$ cat src/rtl/prog_loader_pkg.sv
// rtl/prog_loader_pkg.sv - shared state encoding and byte-lane constants for the boot image loader
package prog_loader_pkg;

  typedef enum logic [2:0] {
    IDLE,
    LOAD,
    FLUSH,
    RELEASE,
    RUN,
    HALT
  } state_t;

  localparam int BYTES_PER_WORD = 4;
  localparam logic [1:0] LAST_LANE = 2'(BYTES_PER_WORD - 1);
  localparam int DEFAULT_RST_HOLD = 4;

endpackage

$ cat src/rtl/prog_loader_byte_packer.sv
// rtl/prog_loader_byte_packer.sv - little-endian byte-to-word packer with zero-padded flush
module prog_loader_byte_packer
  import prog_loader_pkg::*;
(
  input  logic        clk,
  input  logic        rst,
  input  logic        accept,
  input  logic [7:0]  in_data,
  input  logic        flush,
  output logic        word_valid,
  output logic [31:0] word_data,
  output logic [1:0]  byte_idx
);

  // lanes only ever holds bytes of the current word; unfilled lanes stay zero
  logic [23:0] lanes;

  always_comb begin
    word_valid = flush || (accept && byte_idx == LAST_LANE);
    word_data  = flush ? {8'h00, lanes} : {in_data, lanes};
  end

  always_ff @(posedge clk or negedge rst) begin
    if (!rst) begin
      byte_idx <= 2'd0;
      lanes    <= 24'd0;
    end else if (flush || (accept && byte_idx == LAST_LANE)) begin
      byte_idx <= 2'd0;
      lanes    <= 24'd0;
    end else if (accept) begin
      case (byte_idx)
        2'd0:    lanes[7:0]   <= in_data;
        2'd1:    lanes[15:8]  <= in_data;
        2'd2:    lanes[23:16] <= in_data;
        default: ;
      endcase
      byte_idx <= byte_idx + 2'd1;
    end
  end

endmodule

$ cat src/rtl/prog_loader.sv
// rtl/prog_loader.sv - boot image loader: writes a byte-streamed image to IM/DM, then releases core reset
// Optional LOADER_CHECKSUM_EN adds exp_sum, chk_sum and err_checksum.
module prog_loader
  import prog_loader_pkg::*;
#(
  parameter int MEM_WORDS = 100,
  parameter int ADDR_W    = 32,
  parameter int RST_HOLD  = DEFAULT_RST_HOLD
) (
  input  logic              clk,
  input  logic              rst,
  input  logic              in_valid,
  input  logic [7:0]        in_data,
  input  logic              in_last,
  output logic              in_ready,
  output logic              mem_we,
  output logic [ADDR_W-1:0] mem_addr,
  output logic [31:0]       mem_wdata,
  output logic              core_rst,
  output logic              done,
  output logic              err_overflow,
`ifdef LOADER_CHECKSUM_EN
  input  logic [31:0]       exp_sum,
  output logic [31:0]       chk_sum,
  output logic              err_checksum,
`endif
  output logic [ADDR_W-1:0] word_count
);

  state_t      state;
  state_t      fin_state;
  logic [7:0]  hold_cnt;
  logic        accept;
  logic        flush;
  logic        full;
  logic        word_valid;
  logic [31:0] word_data;
  logic [1:0]  byte_idx;
`ifdef LOADER_CHECKSUM_EN
  logic [31:0] exp_q;
  logic [31:0] sum_next;
  logic        chk_bad;
`endif

  assign accept = in_valid && in_ready;
  assign flush  = (state == FLUSH);
  assign full   = (word_count == ADDR_W'(MEM_WORDS));

  prog_loader_byte_packer u_packer (
    .clk        (clk),
    .rst        (rst),
    .accept     (accept),
    .in_data    (in_data),
    .flush      (flush),
    .word_valid (word_valid),
    .word_data  (word_data),
    .byte_idx   (byte_idx)
  );

  // Where the image ends up once its final word has been handled
  always_comb begin
    fin_state = RELEASE;
`ifdef LOADER_CHECKSUM_EN
    sum_next = chk_sum + word_data;
    chk_bad  = !(err_overflow || full) && (sum_next != exp_q);
    if (err_overflow || full || chk_bad) fin_state = HALT;
`else
    if (err_overflow || full) fin_state = HALT;
`endif
  end

  always_ff @(posedge clk or negedge rst) begin
    if (!rst) begin
      state        <= IDLE;
      in_ready     <= 1'b0;
      mem_we       <= 1'b0;
      mem_addr     <= '0;
      mem_wdata    <= 32'd0;
      core_rst     <= 1'b1;
      done         <= 1'b0;
      err_overflow <= 1'b0;
      word_count   <= '0;
      hold_cnt     <= 8'd0;
`ifdef LOADER_CHECKSUM_EN
      exp_q        <= 32'd0;
      chk_sum      <= 32'd0;
      err_checksum <= 1'b0;
`endif
    end else begin
      mem_we <= 1'b0;
      if (word_valid) begin
        if (full) begin
          err_overflow <= 1'b1;
        end else begin
          mem_we     <= 1'b1;
          mem_addr   <= word_count;
          mem_wdata  <= word_data;
          word_count <= word_count + ADDR_W'(1);
`ifdef LOADER_CHECKSUM_EN
          chk_sum    <= sum_next;
`endif
        end
      end

      case (state)
        IDLE: begin
          state    <= LOAD;
          in_ready <= 1'b1;
        end
        LOAD: begin
`ifdef LOADER_CHECKSUM_EN
          exp_q <= exp_sum;
`endif
          if (accept && in_last) begin
            in_ready <= 1'b0;
            hold_cnt <= 8'd0;
            if (byte_idx != LAST_LANE) begin
              state <= FLUSH;
            end else begin
              state <= fin_state;
`ifdef LOADER_CHECKSUM_EN
              if (chk_bad) err_checksum <= 1'b1;
`endif
            end
          end
        end
        FLUSH: begin
          state <= fin_state;
`ifdef LOADER_CHECKSUM_EN
          if (chk_bad) err_checksum <= 1'b1;
`endif
        end
        RELEASE: begin
          if (hold_cnt == 8'(RST_HOLD - 1)) begin
            state    <= RUN;
            core_rst <= 1'b0;
            done     <= 1'b1;
          end else begin
            hold_cnt <= hold_cnt + 8'd1;
          end
        end
        RUN, HALT: ;
        default: state <= HALT;
      endcase
    end
  end

endmodule

$ cat config.mk
export PLATFORM = ihp-sg13g2
export DESIGN_NAME = prog_loader
export DESIGN_NICKNAME = d
export VERILOG_FILES = /design/src/rtl/prog_loader_pkg.sv /design/src/rtl/prog_loader_byte_packer.sv /design/src/rtl/prog_loader.sv
export SDC_FILE = /design/constraint.sdc
export NUM_CORES = 1
export LEC_CHECK = 0
export ABC_AREA = 1
export BUFFER_PORTS_ARGS = -buffer_cell sg13g2_buf_2
export CAP_MARGIN = 10
export CORE_ASPECT_RATIO = 2
export CORE_MARGIN = 25
export CORE_UTILIZATION = 50
export CTS_CLUSTER_SIZE = 5
export DETAILED_ROUTE_END_ITERATION = 7
export PLACE_DENSITY = 0.75
export SYNTH_ARGS = -nofsm -noshare
export SYNTH_HDL_FRONTEND = slang
export SYNTH_SLANG_ARGS = --single-unit
$ cat constraint.sdc
create_clock -name clk -period 3.8 [get_ports clk]
set_input_delay 0.19 -clock clk [delete_from_list [all_inputs] [get_ports clk]]
set_output_delay 0.19 -clock clk [all_outputs]
set_load 0.02 [all_outputs]
$ cat ihp-sg13g2_excerpts/config.mk
# Some lines of ihp-sg13g2/config.mk
# The design's config.mk overrides what is set with ?=.
export DONT_USE_CELLS += \
sg13g2_lgcp_1 \
sg13g2_sighold \
sg13g2_slgcp_1 \
sg13g2_dfrbp_2
export CORE_MARGIN ?= 17.5
export PLACE_DENSITY ?= 0.65
export MIN_ROUTING_LAYER    ?= Metal2
export MAX_ROUTING_LAYER    ?= Metal5
$ cat ihp-sg13g2_excerpts/tech.lef
# Some lines of ihp-sg13g2/lef/sg13g2_tech.lef
LAYER Metal1
  TYPE ROUTING ;
  DIRECTION HORIZONTAL ;
  PITCH 0.42 ;
  WIDTH 0.16 ;
END Metal1
LAYER Metal2
  TYPE ROUTING ;
  DIRECTION VERTICAL ;
  PITCH 0.48 ;
  WIDTH 0.20 ;
END Metal2
LAYER Metal3
  TYPE ROUTING ;
  DIRECTION HORIZONTAL ;
  PITCH 0.42 ;
  WIDTH 0.20 ;
END Metal3
LAYER Metal4
  TYPE ROUTING ;
  DIRECTION VERTICAL ;
  PITCH 0.48 ;
  WIDTH 0.20 ;
END Metal4
LAYER Metal5
  TYPE ROUTING ;
  DIRECTION HORIZONTAL ;
  PITCH 0.42 ;
  WIDTH 0.20 ;
END Metal5
# Some lines of ihp-sg13g2/lef/sg13g2_stdcell.lef
SITE CoreSite
  CLASS CORE ;
  SIZE 0.48 BY 3.78 ;
END CoreSite
$ cat ihp-sg13g2_excerpts/setRC.tcl
# Some lines of ihp-sg13g2/setRC.tcl
# kohm/um and pF/um, for estimates until the routed wires are extracted.
set_layer_rc -layer Metal2 -resistance 2.53519E-03 -capacitance 1.69121E-04
set_layer_rc -layer Metal3 -resistance 1.54329E-03 -capacitance 1.82832E-04
set_layer_rc -layer Metal4 -resistance 6.31424E-04 -capacitance 1.66454E-04
set_layer_rc -layer Metal5 -resistance 6.84051E-04 -capacitance 8.57431E-05
set_wire_rc -signal -resistance 2.07259E-03 -capacitance 1.73072E-04
set_wire_rc -clock -resistance 2.48603E-03 -capacitance 1.44812E-04
$ cat ihp-sg13g2_excerpts/cells.lib
/* Excerpt of the cell library that the flow read, with its values unchanged. Cells: for some kinds
   of gate, the type with the most total area after synthesis of run 1. Some cells of the worst
   setup path after layout of run 1 are included. Delay tables are given for some arcs of that path,
   cut to the rows and columns near its slews and loads. Of an arc's conditions, only those that set
   its delay on the path are kept. Everything else is left out. */
/* ihp-sg13g2/lib/sg13g2_stdcell_typ_1p20V_25C.lib */
library (sg13g2_stdcell_typ_1p20V_25C) {
  delay_model : table_lookup;
  capacitive_load_unit (1,pf);
  leakage_power_unit : "1pW";
  time_unit : "1ns";
  voltage_unit : "1V";
  nom_temperature : 25;
  nom_voltage : 1.2;
  operating_conditions (sg13g2_stdcell_typ_1p20V_25C) {
    process : 1;
    temperature : 25;
    voltage : 1.2;
  }
  lu_table_template (TIMING_DELAY_7x7ds1) {
    variable_1 : input_net_transition;
    variable_2 : total_output_net_capacitance;
  }
  cell (sg13g2_a21oi_1) {
    area : 9.072;
    cell_leakage_power : 114.477;
    pin (Y) {
      direction : "output";
      function : "!((A1*A2)+B1)";
    }
    pin (A1) {
      direction : "input";
      capacitance : 0.00301392;
      rise_capacitance : 0.00298592;
      fall_capacitance : 0.00304192;
    }
    pin (A2) {
      direction : "input";
      capacitance : 0.00304949;
      rise_capacitance : 0.00309582;
      fall_capacitance : 0.00300316;
    }
    pin (B1) {
      direction : "input";
      capacitance : 0.00287829;
      rise_capacitance : 0.0029488;
      fall_capacitance : 0.00280779;
    }
  }
  cell (sg13g2_dfrbpq_1) {
    area : 48.9888;
    cell_leakage_power : 510.516;
    pin (Q) {
      direction : "output";
      function : "IQ";
      timing () {
        related_pin : "CLK";
        timing_sense : non_unate;
        timing_type : rising_edge;
        cell_rise (TIMING_DELAY_7x7ds1) {
          index_1 ("0.0186, 0.0966, 0.174");
          index_2 ("0.001, 0.0234");
          values ( \
            "0.156312, 0.221556", \
            "0.193883, 0.259702", \
            "0.219552, 0.28525" \
          );
        }
      }
    }
    pin (CLK) {
      direction : "input";
      capacitance : 0.00276968;
      rise_capacitance : 0.00296935;
      fall_capacitance : 0.00253673;
    }
    pin (D) {
      direction : "input";
      capacitance : 0.00141962;
      rise_capacitance : 0.00140953;
      fall_capacitance : 0.00142972;
    }
    pin (RESET_B) {
      direction : "input";
      capacitance : 0.00508666;
      rise_capacitance : 0.00509659;
      fall_capacitance : 0.00507838;
    }
    ff (IQ,IQN) {
      clear : "RESET_B'";
      clocked_on : "CLK";
      next_state : "D";
    }
  }
  cell (sg13g2_nand2_2) {
    area : 10.8864;
    pin (Y) {
      direction : "output";
      function : "!(A*B)";
      timing () {
        related_pin : "B";
        timing_sense : negative_unate;
        timing_type : combinational;
        cell_fall (TIMING_DELAY_7x7ds1) {
          index_1 ("0.0186, 0.0966");
          index_2 ("0.001, 0.0468");
          values ( \
            "0.0335398, 0.133185", \
            "0.0573555, 0.170153" \
          );
        }
      }
    }
    pin (A) {
      direction : "input";
      capacitance : 0.00559162;
      rise_capacitance : 0.00568422;
      fall_capacitance : 0.00549903;
    }
    pin (B) {
      direction : "input";
      capacitance : 0.00571313;
      rise_capacitance : 0.00595231;
      fall_capacitance : 0.00547395;
    }
  }
  cell (sg13g2_nand3_1) {
    area : 9.072;
    pin (Y) {
      direction : "output";
      function : "!(A*B*C)";
      timing () {
        related_pin : "A";
        timing_sense : negative_unate;
        timing_type : combinational;
        cell_fall (TIMING_DELAY_7x7ds1) {
          index_1 ("0.174, 0.3294, 0.6408");
          index_2 ("0.001, 0.0234");
          values ( \
            "0.0856332, 0.252329", \
            "0.108146, 0.311207", \
            "0.140848, 0.401689" \
          );
        }
      }
    }
    pin (A) {
      direction : "input";
      capacitance : 0.00287977;
      rise_capacitance : 0.00291574;
      fall_capacitance : 0.0028438;
    }
    pin (B) {
      direction : "input";
      capacitance : 0.00300949;
      rise_capacitance : 0.00311491;
      fall_capacitance : 0.00290407;
    }
    pin (C) {
      direction : "input";
      capacitance : 0.00297917;
      rise_capacitance : 0.00310025;
      fall_capacitance : 0.00285809;
    }
  }
  cell (sg13g2_nor2_1) {
    area : 7.2576;
    cell_leakage_power : 82.9235;
    pin (Y) {
      direction : "output";
      function : "!(A+B)";
    }
    pin (A) {
      direction : "input";
      capacitance : 0.00304068;
      rise_capacitance : 0.00301218;
      fall_capacitance : 0.00306918;
    }
    pin (B) {
      direction : "input";
      capacitance : 0.00291906;
      rise_capacitance : 0.00299277;
      fall_capacitance : 0.00284534;
    }
  }
  cell (sg13g2_nor3_2) {
    area : 16.3296;
    pin (Y) {
      direction : "output";
      function : "!(A+B+C)";
      timing () {
        related_pin : "C";
        timing_sense : negative_unate;
        timing_type : combinational;
        cell_rise (TIMING_DELAY_7x7ds1) {
          index_1 ("0.3294, 0.6408");
          index_2 ("0.001, 0.0468");
          values ( \
            "0.103388, 0.372808", \
            "0.131708, 0.469908" \
          );
        }
      }
    }
    pin (A) {
      direction : "input";
      capacitance : 0.00575969;
      rise_capacitance : 0.00569391;
      fall_capacitance : 0.00582547;
    }
    pin (B) {
      direction : "input";
      capacitance : 0.0057518;
      rise_capacitance : 0.00575015;
      fall_capacitance : 0.00575344;
    }
    pin (C) {
      direction : "input";
      capacitance : 0.00557185;
      rise_capacitance : 0.00574315;
      fall_capacitance : 0.00540054;
    }
  }
  cell (sg13g2_o21ai_1) {
    area : 9.072;
    pin (Y) {
      direction : "output";
      function : "!((A1+A2)*B1)";
      timing () {
        related_pin : "B1";
        timing_sense : negative_unate;
        timing_type : combinational;
        when : "(!A1 * A2)";
        cell_fall (TIMING_DELAY_7x7ds1) {
          index_1 ("0.174, 0.3294, 0.6408");
          index_2 ("0.001, 0.0234");
          values ( \
            "0.0623565, 0.198658", \
            "0.0764785, 0.250706", \
            "0.0946925, 0.325776" \
          );
        }
      }
    }
    pin (A1) {
      direction : "input";
      capacitance : 0.00337155;
      rise_capacitance : 0.00346418;
      fall_capacitance : 0.00327892;
    }
    pin (A2) {
      direction : "input";
      capacitance : 0.0033406;
      rise_capacitance : 0.00352754;
      fall_capacitance : 0.00315366;
    }
    pin (B1) {
      direction : "input";
      capacitance : 0.00320963;
      rise_capacitance : 0.00329962;
      fall_capacitance : 0.00311964;
    }
  }
  cell (sg13g2_xnor2_1) {
    area : 14.5152;
    pin (Y) {
      direction : "output";
      function : "!(A^B)";
      timing () {
        related_pin : "B";
        timing_sense : positive_unate;
        timing_type : combinational;
        when : "A";
        cell_fall (TIMING_DELAY_7x7ds1) {
          index_1 ("0.0186, 0.0966, 0.174, 0.3294");
          index_2 ("0.001, 0.0234");
          values ( \
            "0.0719399, 0.16319", \
            "0.103958, 0.197621", \
            "0.124748, 0.219568", \
            "0.154555, 0.252014" \
          );
        }
      }
    }
    pin (A) {
      direction : "input";
      capacitance : 0.00562179;
      rise_capacitance : 0.00565498;
      fall_capacitance : 0.0055886;
    }
    pin (B) {
      direction : "input";
      capacitance : 0.00508831;
      rise_capacitance : 0.00510961;
      fall_capacitance : 0.00506701;
    }
  }
}
# After elaboration in Yosys (flattened, before gate mapping)
# Cells that the tools add are included.
[totals] register_bits=138 latch_bits=0 ram_bits=0 romBits=0 inputBits=12 out_inout_bits=101 word_cells=76 memories=0
[op_classes] add_sub_neg=3 mul=0 n_div=0 n_lt_le_gt_ge=0 eq_ne=14 shifts=0 n_mux=20 bitwise=2 n_reduce_logical=23
[op_table] cell="24-bit two-way mux" n=2
[op_table] cell="8-bit two-way mux" n=5
[op_table] cell="32-bit by 1-bit adder with 32-bit output (second input constant)" n=1
[op_table] cell="32-bit by 7-bit == test with 1-bit output (second input constant)" n=1
[op_table] cell="32-bit two-way mux" n=1
[op_table] cell="8-bit one-hot mux with 2 select lines" n=1
[op_table] cell="3-bit one-hot mux with 5 select lines" n=1
[op_table] cell="2-bit AND reduction" n=7
[op_table] cell="3-bit two-way mux" n=4
[op_table] cell="2-bit nonzero test" n=6
[op_table] cell="8-bit by 1-bit adder with 8-bit output (second input constant)" n=1
[op_table] cell="8-bit by 2-bit == test with 1-bit output (second input constant)" n=1
[op_table] cell="2-bit != test (second input constant)" n=4
[op_table] cell="3-bit by 2-bit == test with 1-bit output (second input constant)" n=2
[op_table] cell="3-bit == test (second input constant)" n=2
[op_table] cell="3-bit AND reduction" n=2
[op_table] cell="2-bit == test (second input constant)" n=2
[op_table] cell="2-bit two-way mux" n=2
[op_table] cell="3-bit by 1-bit == test with 1-bit output (second input constant)" n=1
[op_table] cell="1-bit logical AND" n=3
[op_table] cell="3-bit zero test" n=1
[op_table] cell="1-bit two-way mux" n=3
[op_table] cell="2-bit by 1-bit adder with 2-bit output (second input constant)" n=1
[op_table] cell="2-bit by 1-bit == test with 1-bit output (second input constant)" n=1
[op_table] cell="other kinds (5)" n=7

# Logic depth before layout (Yosys ltp)
# Gate-level depths: netlist of run 1.
[logic_depth] depth_word=6 mapped_depth=14

# Modules after synthesis
# From an unflattened synthesis of run 1, not the netlist that was laid out.
[hier_totals] hier_cells=573 area_unflattened_um2=10808.3
[by_module_without_submodules] module="prog_loader" n_inst=1 cells_each=443 area_each_um2=8632.8 seq_area_each_um2=5486.7
[by_module_without_submodules] module="prog_loader_byte_packer" n_inst=1 cells_each=130 area_each_um2=2175.5 seq_area_each_um2=1273.7

# Worst setup path before layout of run 1
# OpenSTA, ideal clock, no wires.
[synth_timing] path_type="register -> register" startpoint="reg in_ready" endpoint="reg word_count[29]" setup_ns=0.126 arrival_time_ns=1.397 setup_slack_ns=2.278 path_stages_with_launch=11 cell_sequence="dfrbpq_1 > nand2_2 > o21ai_1 > buf_4 > o21ai_1 > nor3_2 > nand4_1 > buf_2 > nor3_2 > nand3_1 > xnor2_1"
[synth_via] elab_chain_len=4
[synth_lines] item="start: declaration" line="prog_loader.sv:15" rtl="output logic in_ready,"
[synth_lines] item="start signal: assignment" line="prog_loader.sv:75" rtl="in_ready <= 1'b0;"
[synth_lines] item="start signal: assignment" line="prog_loader.sv:108" rtl="in_ready <= 1'b1;"
[synth_lines] item="start signal: assignment" line="prog_loader.sv:115" rtl="in_ready <= 1'b0;"
[synth_lines] item="1-bit logical AND" line="prog_loader.sv:45" rtl="assign accept = in_valid && in_ready;"
[synth_lines] item="1-bit logical AND" line="prog_loader_byte_packer.sv:19" rtl="word_valid = flush || (accept && byte_idx == LAST_LANE);"
[synth_lines] item="1-bit logical OR" line="prog_loader_byte_packer.sv:19"
[synth_lines] item="2-bit AND reduction (no source line)"
[synth_lines] item="end signal: assignment" line="prog_loader.sv:98" rtl="word_count <= word_count + ADDR_W'(1);"
[synth_lines] item="end: declaration" line="prog_loader.sv:27" rtl="output logic [ADDR_W-1:0] word_count"
# No other way between the ends.
# A chain may end at the register's enable or synchronous reset.

# Final worst setup path of run 1
# Ends and elaborated chain as after synthesis.

# The excerpt's cells in the synthesized netlist of run 1
[synth_cells_by_type] lib_cell="dfrbpq_1" n=138 total_area_um2=6760.5
[synth_cells_by_type] lib_cell="nor2_1" n=95 total_area_um2=689.5
[synth_cells_by_type] lib_cell="a21oi_1" n=62 total_area_um2=562.5
[synth_cells_by_type] lib_cell="o21ai_1" n=47 total_area_um2=426.4
[synth_cells_by_type] lib_cell="xnor2_1" n=18 total_area_um2=261.3
[synth_cells_by_type] lib_cell="nand3_1" n=18 total_area_um2=163.3
[synth_cells_by_type] lib_cell="nor3_2" n=3 total_area_um2=49.0
[synth_cells_by_type] lib_cell="nand2_2" n=3 total_area_um2=32.7
[synth_cells_by_type] lib_cell="types not in the excerpt (19)" n=216 total_area_um2=1691.0
[synth_cells_by_type] lib_cell="all cells" n=600 total_area_um2=10636.0

# Slew, load and delay along the final worst setup path of run 1
# Loads are pin plus wire capacitance. Wire resistance can move a delay away from a plain table lookup.
[layout_launch] path_type="register -> register" launch_clock_arrival_ns=0.3696
[layout_arcs] lib_cell="dfrbpq_1" pins="CLK to Q" edges="rise to rise" input_wire_delay_ns=0.0000 in_slew_ns=0.0259 load_pF=0.0145 cell_delay_ns=0.1992
[layout_arcs] lib_cell="nand2_2" pins="B to Y" edges="rise to fall" input_wire_delay_ns=0.0002 in_slew_ns=0.0674 load_pF=0.0149 cell_delay_ns=0.0811
[layout_arcs] lib_cell="o21ai_1" pins="A2 to Y" edges="fall to rise" input_wire_delay_ns=0.0001 in_slew_ns=0.0580 load_pF=0.0270 cell_delay_ns=0.2588
[layout_arcs] lib_cell="o21ai_1" pins="B1 to Y" edges="rise to fall" input_wire_delay_ns=0.0006 in_slew_ns=0.2898 load_pF=0.0191 cell_delay_ns=0.2054
[layout_arcs] lib_cell="nor3_2" pins="A to Y" edges="fall to rise" input_wire_delay_ns=0.0002 in_slew_ns=0.1752 load_pF=0.0169 cell_delay_ns=0.1840
[layout_arcs] lib_cell="nand4_1" pins="A to Y" edges="rise to fall" input_wire_delay_ns=0.0002 in_slew_ns=0.1449 load_pF=0.0353 cell_delay_ns=0.3843
[layout_arcs] lib_cell="nor3_2" pins="C to Y" edges="fall to rise" input_wire_delay_ns=0.0006 in_slew_ns=0.4082 load_pF=0.0278 cell_delay_ns=0.2782
[layout_arcs] lib_cell="nand3_1" pins="A to Y" edges="rise to fall" input_wire_delay_ns=0.0003 in_slew_ns=0.2544 load_pF=0.0127 cell_delay_ns=0.1942
[layout_arcs] lib_cell="xnor2_1" pins="B to Y" edges="fall to fall" input_wire_delay_ns=0.0002 in_slew_ns=0.1592 load_pF=0.0021 cell_delay_ns=0.1252
[layout_capture] arrival_time_ns=2.2825 required_ns=4.0428 setup_slack_ns=1.7602

==> flow_metrics.tcl, run 1 <==
set metrics [dict create \
    synthXorXnorAreaFrac 0.0287 \
    setup_viol 0 \
    slew_headroom 0.837 \
    initial_core_util 0.510 \
    fin_setup_tns_ps 0 \
    num_rows 54 \
    cts_tree "built" \
    drv_fanout 1 \
    end_kind "flop" \
    overflow 0 \
    muxShareOfSynthArea 0.0171 \
    rsz0062_at_grt "false" \
    yosysWarnings 1 \
    status "finished, violations left" \
    slowest_delay_ps 380 \
    max_freq_mhz 490 \
    worstReg2RegStart "in_ready$_DFFE_PN0P_" \
    layout.cells.non_filler 798 \
    cts_setup_buffers 0 \
    start_kind "flop" \
    p_switching_uw 1200 \
    cp_top_family "simple AND/OR/NAND/NOR gates" \
    port_buffers 112 \
    synth_seq_area_share 0.636 \
    critPathSlowestCell "nand4_1" \
    fin_hold_ws_ps 20.2 \
    path_depth 8 \
    hold_violations 0 \
    synth_simple_gate_area_share 0.159 \
    die_w_um 153 \
    drt_pass1_iterations 6 \
    worstSetupPathType "flop to flop" \
    route.detailed.drc 0 \
    worstPathMaxFanout 6 \
    synthToLayoutAreaGrowth_pct 26.1 \
    vias 4779 \
    design.core.area_um2 20900 \
    cts-htree-levels 5 \
    min_period_ps 2040 \
    crit_end "word_count[29]$_DFFE_PN0P_" \
    boundaryPins 113 \
    synth_comb_area_leader "simple AND/OR/NAND/NOR gates" \
    synthTopCellsByCount "138 x dfrbpq_1, 95 x nor2_1, 83 x inv_1, 62 x a21oi_1, 54 x nand2_1" \
    violations "fanout limit" \
    die_h_um 256 \
    drive_above_1_share 0.216 \
    path_cells "nand2_2 > o21ai_1 > o21ai_1 > nor3_2 > nand4_1 > nor3_2 > nand3_1 > xnor2_1" \
    ys_ff_latch 138 \
    placedCellCount 737 \
    tightest_slew_ps 408 \
    grt_pass1_wl_um 35600 \
    cp-startpoint "in_ready$_DFFE_PN0P_" \
    required_ps 4040 \
    synth.area.top_cells "dfrbpq_1 64%, nor2_1 6.5%, a21oi_1 5.3%" \
    cts_buffer_depth 3 \
    routedWlPerCell_um 28.9 \
    dieArea_um2 39200 \
    highest_layer "Metal4" \
    clk_pin_slew_ps 30 \
    timing.reg2reg.setup_slack_ps 1760 \
    pwr-share-seq 0.499 \
    tap_cells 0 \
    combPwrFrac 0.160 \
    reg2reg_to "word_count[29]$_DFFE_PN0P_" \
    ant_nets 0 \
    synth_most_common_cell "dfrbpq_1" \
    synth-compound-area-share 0.100 \
    place_congestion 0.555 \
    yosysTopAreaCell "dfrbpq_1" \
    grt_pass1_vias 4917 \
    clkPwrFrac 0.341 \
    routed_wl_um 23100 \
    ys_types 27 \
    clock-sinks 138 \
    syn_avg_cell_area_um2 17.7 \
    antennaDiodeCount 0 \
    fin_skew_ps 8.58 \
    metal3_length_um 9730 \
    r2r_cells 8 \
    vias_per_cell 5.99 \
    hold_path_class "primary input to flop" \
    fin_nets 802 \
    wl_metal2_um 12200 \
    grt_usage 0.0819 \
    clk_latency_ps 370 \
    fin_crit_sh 0.537 \
    p_int_uw 4020 \
    syn_nets 612 \
    cts_buffers 49 \
    slew_viol_final 0 \
    p_per_area_nw_per_um2 389 \
    worst-path-buf-inv 0 \
    swShare 0.230 \
    cts_root_buf "buf_8" \
    maxCapViolations 0 \
    synth_top_area_frac 0.636 \
    peakVddDrop_v 0.00459 \
    hpwl_um 17100 \
    grt_antenna_before_repair 0 \
    dr_wl_metal4_um 1140 \
    first_iter_violations 360 \
    arrival_ps 2280 \
    p_leak_uw 0.568 \
    synthCells 600 \
    grt_max_degree 17 \
    syn_area_um2 10600 \
    power.total_uw 5220 \
    synth_ff_type "dfrbpq_1" \
]
-- metal layers --
| layer | up-vias | track usage |
|---|---|---|
| Metal1 | 2431 | - |
| Metal2 | 2168 | 0.221 |
| Metal3 | 180 | 0.116 |
| Metal4 | 0 | 0.00396 |
| Metal5 | - | 0 |
-- cell usage in the layout (no fill, tap or decap), types with 4 or more instances in the layout --
master | Yosys | layout
nor2b_1 | 13 | 13
dfrbpq_1 | 138 | 138
nand3_1 | 18 | 18
buf_8 | 0 | 33
nor4_1 | 4 | 4
nand4_1 | 5 | 5
buf_1 | 19 | 47
buf_2 | 2 | 112
nor3_1 | 6 | 6
xnor2_1 | 18 | 18
nand2_1 | 54 | 54
a21oi_1 | 62 | 62
mux2_1 | 10 | 10
nor2_1 | 95 | 95
buf_16 | 0 | 16
inv_1 | 83 | 93
nor2_2 | 4 | 4
o21ai_1 | 47 | 47
-- power groups by stage --
stage          Clock, µW  Combinational [µW]  Sequential (µW)
2_1_floorplan          0                 291             2750
3_3_place_gp           0                 807             2600
3_5_place_dp           0                 826             2610
4_1_cts             1790                 847             2610
5_1_grt             1860                 918             2640
6_report            1780                 836             2610
-- state kept, by name (all words and copies together) (netlist names) --
register	flops
err_overflow	1
u_packer.lanes	24
hold_cnt	8
in_ready	1
state	3
mem_wdata	32
mem_we	1
done	1
u_packer.byte_idx	2
core_rst	1
mem_addr	32
word_count	32
-- how the worst min path moves through the flow --
stage,slack [ps],depth (start not counted),end,startpoint
floorplan,270,2,hold_cnt[6]$_DFFE_PN0P_,hold_cnt[6]$_DFFE_PN0P_
global placement,280,1,done$_DFFE_PN0P_,done$_DFFE_PN0P_
detailed placement,280,2,core_rst$_DFFE_PN1P_,core_rst$_DFFE_PN1P_
CTS,2,3,mem_wdata[30]$_DFFE_PN0P_,in_data[6]
global route,5,3,mem_wdata[27]$_DFFE_PN0P_,in_data[3]
finish,20,3,mem_wdata[27]$_DFFE_PN0P_,in_data[3]
-- cells by family after synthesis --
group,Yosys count
xor+xnor,21
mux,10
buf+inv,106
compound gates,115
simple gates,210
flops,138
-- final cells by class --
| class | instances | area, µm² |
|---|---|---|
| Timing Repair Buffer | 161 | 1390 |
| Clock buffer | 49 | 1500 |
| Inverter | 84 | 463 |
| Fill cell | 991 | 7460 |
| Clock inverter | 10 | 54.4 |
| Sequential cell | 138 | 6760 |
| Multi-Input combinational cell | 356 | 3240 |
-- timing repair --
item                                   4_1_cts  5_1_grt
endpoints found under the hold margin        2        0
hold buffers                                 2        0
gates resized for setup                      0        0
-- through the flow --
stage,utilization,worst slack [ps],area [µm²]
3_5_place_dp,0.567,1720,11800
4_1_cts,0.643,1730,13400
6_report,0.643,1760,13400
3_3_place_gp,0.567,1790,11800
5_1_grt,0.643,1520,13400
2_1_floorplan,-,2280,10600
-- worst reg2reg max path, stage delays in order (launching register included) --
cell and delay, ps:
dfrbpq_1 200, nand2_2 80, o21ai_1 260, o21ai_1 210
nor3_2 180, nand4_1 380, nor3_2 280, nand3_1 190
xnor2_1 130
Note: power is estimated with default switching activity, not from simulation.
==> run 2, diff against run 1 <==
Clock period 3.8 ns to 2.1 ns, I/O delays scaled along.
==> flow_metrics.tcl, run 2 (same netlist as run 1, synthesis figures left out) <==
set metrics [dict create \
    hold_path_class "primary input to flop" \
    clkPwrFrac 0.340 \
    fin_setup_tns_ps 0 \
    maxCapViolations 0 \
    fin_util 0.650 \
    cts_buffers 49 \
    pwr-share-seq 0.499 \
    max_freq_mhz 523 \
    slew_viol_final 0 \
    vias 4756 \
    final_cell_mix "138 x dfrbpq_1, 118 x buf_2, 95 x nor2_1" \
    die_w_um 153 \
    cts_root_buf "buf_8" \
    fin_skew_ps 7.03 \
    rsz0062_at_grt "false" \
    route.detailed.drc 0 \
    hpwl_um 16800 \
    cts_setup_buffers 0 \
    hold_violations 0 \
    first_iter_violations 263 \
    finish.instance_area_um2 13600 \
    cts-htree-levels 5 \
    violations "fanout limit" \
    boundaryPins 113 \
    cts_resized 0 \
    dieArea_um2 39200 \
    overflow 0 \
    cts_tree "built" \
    num_rows 54 \
    p_leak_uw 0.554 \
    worstSetupPathType "flop to flop" \
    fin_crit_sh 0.911 \
    cts_buffer_depth 3 \
    combPwrFrac 0.161 \
    routed_wl_um 22300 \
    tightest_slew_ps 326 \
    port_buffers 112 \
    drv_fanout 1 \
    fin_nets 814 \
    grt_pass1_vias 4950 \
    grt_antenna_before_repair 0 \
    synthToLayoutAreaGrowth_pct 27.6 \
    grt_usage 0.0785 \
    antennaDiodeCount 0 \
    drive_above_1_share 0.220 \
    p_int_uw 7290 \
    reg.largest.list "mem_addr: 32 flops, mem_wdata: 32 flops, word_count: 32 flops" \
    p_per_area_nw_per_um2 695 \
    tap_cells 0 \
    end_kind "flop" \
    peakVddDrop_v 0.00548 \
    swShare 0.227 \
    required_ps 2340 \
    setup_viol 0 \
    design.core.area_um2 20900 \
    dpl-instance-area_um2 11900 \
    layout_commonest_cell "dfrbpq_1" \
    status "finished, violations left" \
    routedWlPerCell_um 27.5 \
    grt_max_degree 17 \
    vias_per_cell 5.87 \
    arrival_ps 2150 \
    worstPathMaxFanout 6 \
    start_kind "flop" \
    nFillCells 1017 \
    grt_pass1_wl_um 34700 \
    ant_nets 0 \
    slew_headroom 0.870 \
    clock-sinks 138 \
    drt_pass1_iterations 4 \
    p_switching_uw 2140 \
    initial_core_util 0.510 \
    clk_pin_slew_ps 30 \
    place_congestion 0.547 \
    clk_latency_ps 360 \
    min_period_ps 1910 \
    die_h_um 256 \
    fin_hold_ws_ps 23.1 \
]
==> run 2: cell types whose count changed in the layout (fill, tap and decap cells not counted), sizes merged <==
cell,change
buf,+5
dlygate4sd3,+7
==> run 2: worst paths after layout <==
path                                      startpoint                    endpoint  slack [ps]  cells past startpoint
max in group asynchronous                        rst    mem_wdata[8]$_DFFE_PN0P_        1400                      4
worst min-delay path                         in_last        state[2]$_DFFE_PN0P_          20                      3
worst max register to register  state[2]$_DFFE_PN0P_  word_count[29]$_DFFE_PN0P_         190                      9
min in group asynchronous                        rst     mem_addr[8]$_DFFE_PN0P_         200                      2
worst max-delay path            state[2]$_DFFE_PN0P_  word_count[29]$_DFFE_PN0P_         190                      9
worst min register to register  core_rst$_DFFE_PN1P_        core_rst$_DFFE_PN1P_         290                      2
==> run 2: cell type report <==
type	count	area [µm²]	share of cell area
clock buffer	49	1500	0.111
multi-input combinational	356	3240	0.239
sequential	138	6760	0.498
clock inverter	10	54.4	0.00401
inverter	84	463	0.0341
timing repair buffer	173	1550	0.114
==> run 2: power groups by stage <==
| stage | Sequential (µW) | Combinational, µW | Clock (µW) |
|---|---|---|---|
| 6_report | 4700 | 1520 | 3200 |
| 3_3_place_gp | 4700 | 1480 | 0 |
| 4_1_cts | 4700 | 1540 | 3230 |
| 2_1_floorplan | 4970 | 527 | 0 |
| 3_5_place_dp | 4720 | 1510 | 0 |
| 5_1_grt | 4760 | 1680 | 3360 |
==> run 2: repair_timing <==
item | 4_1_cts | 5_1_grt
endpoints found under the setup margin | 0 | 0
hold buffers | 9 | 0
endpoints found under the hold margin | 9 | 0
==> run 2: metal layers <==
metal	global-route usage	routed length, µm	vias up
Metal2	0.205	12000	2194
Metal5	0	0	-
Metal4	0.00280	621	0
Metal3	0.117	9680	102
Metal1	-	-	2460
==> run 2: through the flow <==
| stage | total power (µW) | worst slack (ps) | instances |
|---|---|---|---|
| floorplan | 5500 | 578 | 600 |
| CTS | 9480 | 188 | 810 |
| finish | 9430 | 188 | 810 |
| detailed placement | 6230 | 192 | 742 |
| global placement | 6180 | 292 | 742 |
| global route | 9790 | 21.5 | 810 |
==> run 2: critical path, cell delays in order, from the launching register on <==
cell and delay, ps:
dfrbpq_1 200, nor2_2 90, nand2_2 100, o21ai_1 120
o21ai_1 210, nor3_2 190, nand4_1 320, nor3_2 280
nand3_1 170, xnor2_1 120
==> run 3, diff against run 2 <==
Settings changed: SETUP_SLACK_MARGIN set to 0.05, SYNTH_HIERARCHICAL set to 1.
==> flow_metrics.tcl, run 3 <==
set metrics [dict create \
    boundaryPins 113 \
    multi_input_area_um2 3500 \
    cts_tree "built" \
    design.core.area_um2 21100 \
    worstSetupPathType "flop to flop" \
    p_leak_uw 0.570 \
    overflow 0 \
    hpwl_um 17200 \
    pre_cts_slack_ps 168 \
    hold_path_class "primary input to flop" \
    ys_ff_latch 138 \
    setup_viol 0 \
    synth_ff_type "dfrbpq_1" \
    final.setup.worst_slack_ps 241 \
    clock-sinks 138 \
    peakVddDrop_v 0.0118 \
    grt_pass1_wl_um 34500 \
    drive_above_1_share 0.235 \
    start_kind "flop" \
    initial_core_util 0.513 \
    maxCapViolations 0 \
    crit_top_cell "inv_1" \
    yosysTopAreaCell "dfrbpq_1" \
    drt_pass1_iterations 4 \
    path_cells "inv_1 > nand2_1 > nor2b_1 > inv_2 > nand2_1 > nand2_2 > inv_1 > inv_1 > nor2_1 > inv_1 > nor2b_2 > nand3_1 > nor2_2 > nor2_1 > nor2b_1" \
    synthToLayoutAreaGrowth_pct 27.1 \
    fin_skew_ps 14.4 \
    syn_avg_cell_area_um2 18.9 \
    end_kind "flop" \
    p_per_area_nw_per_um2 677 \
    grt_pass1_vias 4775 \
    place_congestion 0.564 \
    die_w_um 154 \
    grt_max_degree 17 \
    synthCells 573 \
    max_freq_mhz 538 \
    ff_latch_area_um2 6760 \
    worstPathMaxFanout 7 \
    dieArea_um2 39700 \
    num_rows 54 \
    syn_nets 585 \
    fin_setup_tns_ps 0 \
    syn_area_um2 10800 \
    tightest_slew_ps 295 \
    grt_usage 0.0793 \
    synth_most_common_cell "dfrbpq_1" \
    cts-htree-levels 5 \
    nFillCells 980 \
    status "finished, violations left" \
    violations "fanout limit" \
    slew_viol_final 0 \
    fin_nets 791 \
    r2r_cells 15 \
    routed_wl_um 22800 \
    arrival_ps 2100 \
    rsz0062_at_grt "false" \
    slowest_delay_ps 190 \
    cts_buffer_depth 3 \
    yosysWarnings 4 \
    ys_types 26 \
    final_cell_mix "138 x dfrbpq_1, 118 x buf_2, 79 x inv_1" \
    clk_latency_ps 370 \
    layout_commonest_cell "dfrbpq_1" \
    synth_seq_area_share 0.625 \
    fin_crit_sh 0.885 \
    cts_root_buf "buf_8" \
    fin_hold_ws_ps 75.2 \
    vias_per_cell 6.05 \
    cts_setup_buffers 0 \
    slew_headroom 0.882 \
    drv_fanout 1 \
    antennaDiodeCount 0 \
    cts_buffers 49 \
    critPathSlowestCell "inv_1" \
    routedWlPerCell_um 29.0 \
    grt_antenna_before_repair 0 \
    ant_nets 0 \
    hold_violations 0 \
    reg.largest.list "mem_addr: 32 flops, mem_wdata: 32 flops, word_count: 32 flops" \
    synthTopCellsByCount "138 x dfrbpq_1, 69 x inv_1, 64 x nor2_1, 57 x nand2_1, 48 x a21oi_1" \
    clk_pin_slew_ps 20 \
    synth.area.top_cells "dfrbpq_1 63%, mux2_1 6.7%, nor2_1 4.3%" \
    vias 4762 \
    tap_cells 0 \
    port_buffers 112 \
    whs_path_depth 4 \
    route.detailed.drc 0 \
    required_ps 2340 \
    die_h_um 258 \
    first_iter_violations 201 \
    synth_top_area_frac 0.625 \
    min_period_ps 1860 \
]
==> run 3: cell count changes in the layout (fill, tap and decap cells not counted), moves of 4 or more <==
cell / previous run / this run
a21oi_1: 62 / 48
nor2_1: 95 / 64
inv_1: 93 / 79
nand3_1: 18 / 32
nor3_1: 6 / 10
o21ai_1: 47 / 23
buf_1: 46 / 42
mux2_1: 10 / 40
==> run 3: area by class of cell <==
type                       count  area share
clock buffer                  49       0.109
clock inverter                10     0.00396
inverter                      72      0.0289
multi-input combinational    349       0.255
sequential                   138       0.492
timing repair buffer         169       0.111
==> run 3: cell families after synthesis <==
logic type,after synthesis,synth area share
and+or+nand+nor,210,0.161
AOI/OAI and AO/OA,78,0.0676
DFF,138,0.625
xor gates and xnor gates,21,0.0282
buffers and inverters,86,0.0509
muxes,40,0.0671
==> run 3: final timing paths <==
kind,to,slack (ps),from
setup / recovery,word_count[29]$_DFFE_PN0P_,240,state[0]$_DFFE_PN0P_
hold / removal,hold_cnt[2]$_DFFE_PN0P_,80,in_last
setup reg to reg,word_count[29]$_DFFE_PN0P_,240,state[0]$_DFFE_PN0P_
hold reg to reg,hold_cnt[1]$_DFFE_PN0P_,290,hold_cnt[1]$_DFFE_PN0P_
max in group asynchronous,mem_wdata[13]$_DFFE_PN0P_,1030,rst
min in group asynchronous,mem_addr[9]$_DFFE_PN0P_,350,rst
==> run 3: critical path: cells and delay by family (launching register included) <==
kind	cells	cell delay (ps)
simple gates	10	1090
flops	1	180
buf+inv	5	470
==> run 3: through the flow <==
stage	instance area, µm²	total power [µW]	std cells	utilization
3_5_place_dp	12000	6110	719	0.571
6_report	13700	9310	787	0.652
2_1_floorplan	10800	5430	573	-
4_1_cts	13700	9360	787	0.652
3_3_place_gp	12000	6070	719	0.571
5_1_grt	13700	9660	787	0.652
==> run 3: where the power goes <==
group,switching [µW],internal [µW],total (µW)
registers,280,4390,4670
clock network,945,2270,3210
logic,810,609,1420
total,2040,7270,9310
==> run 3: repair_timing <==
| item | CTS | global route |
|---|---|---|
| hold buffers | 9 | 0 |
| endpoints found under the hold margin | 24 | 0 |
| endpoints found under the setup margin | 0 | 14 |
| gates resized for setup | 0 | 5 |
==> run 3: layer usage <==
layer	track usage	wire length (µm)	vias up
Metal5	0	0	-
Metal3	0.112	9310	128
Metal1	-	-	2415
Metal4	0.000578	766	0
Metal2	0.217	12700	2219
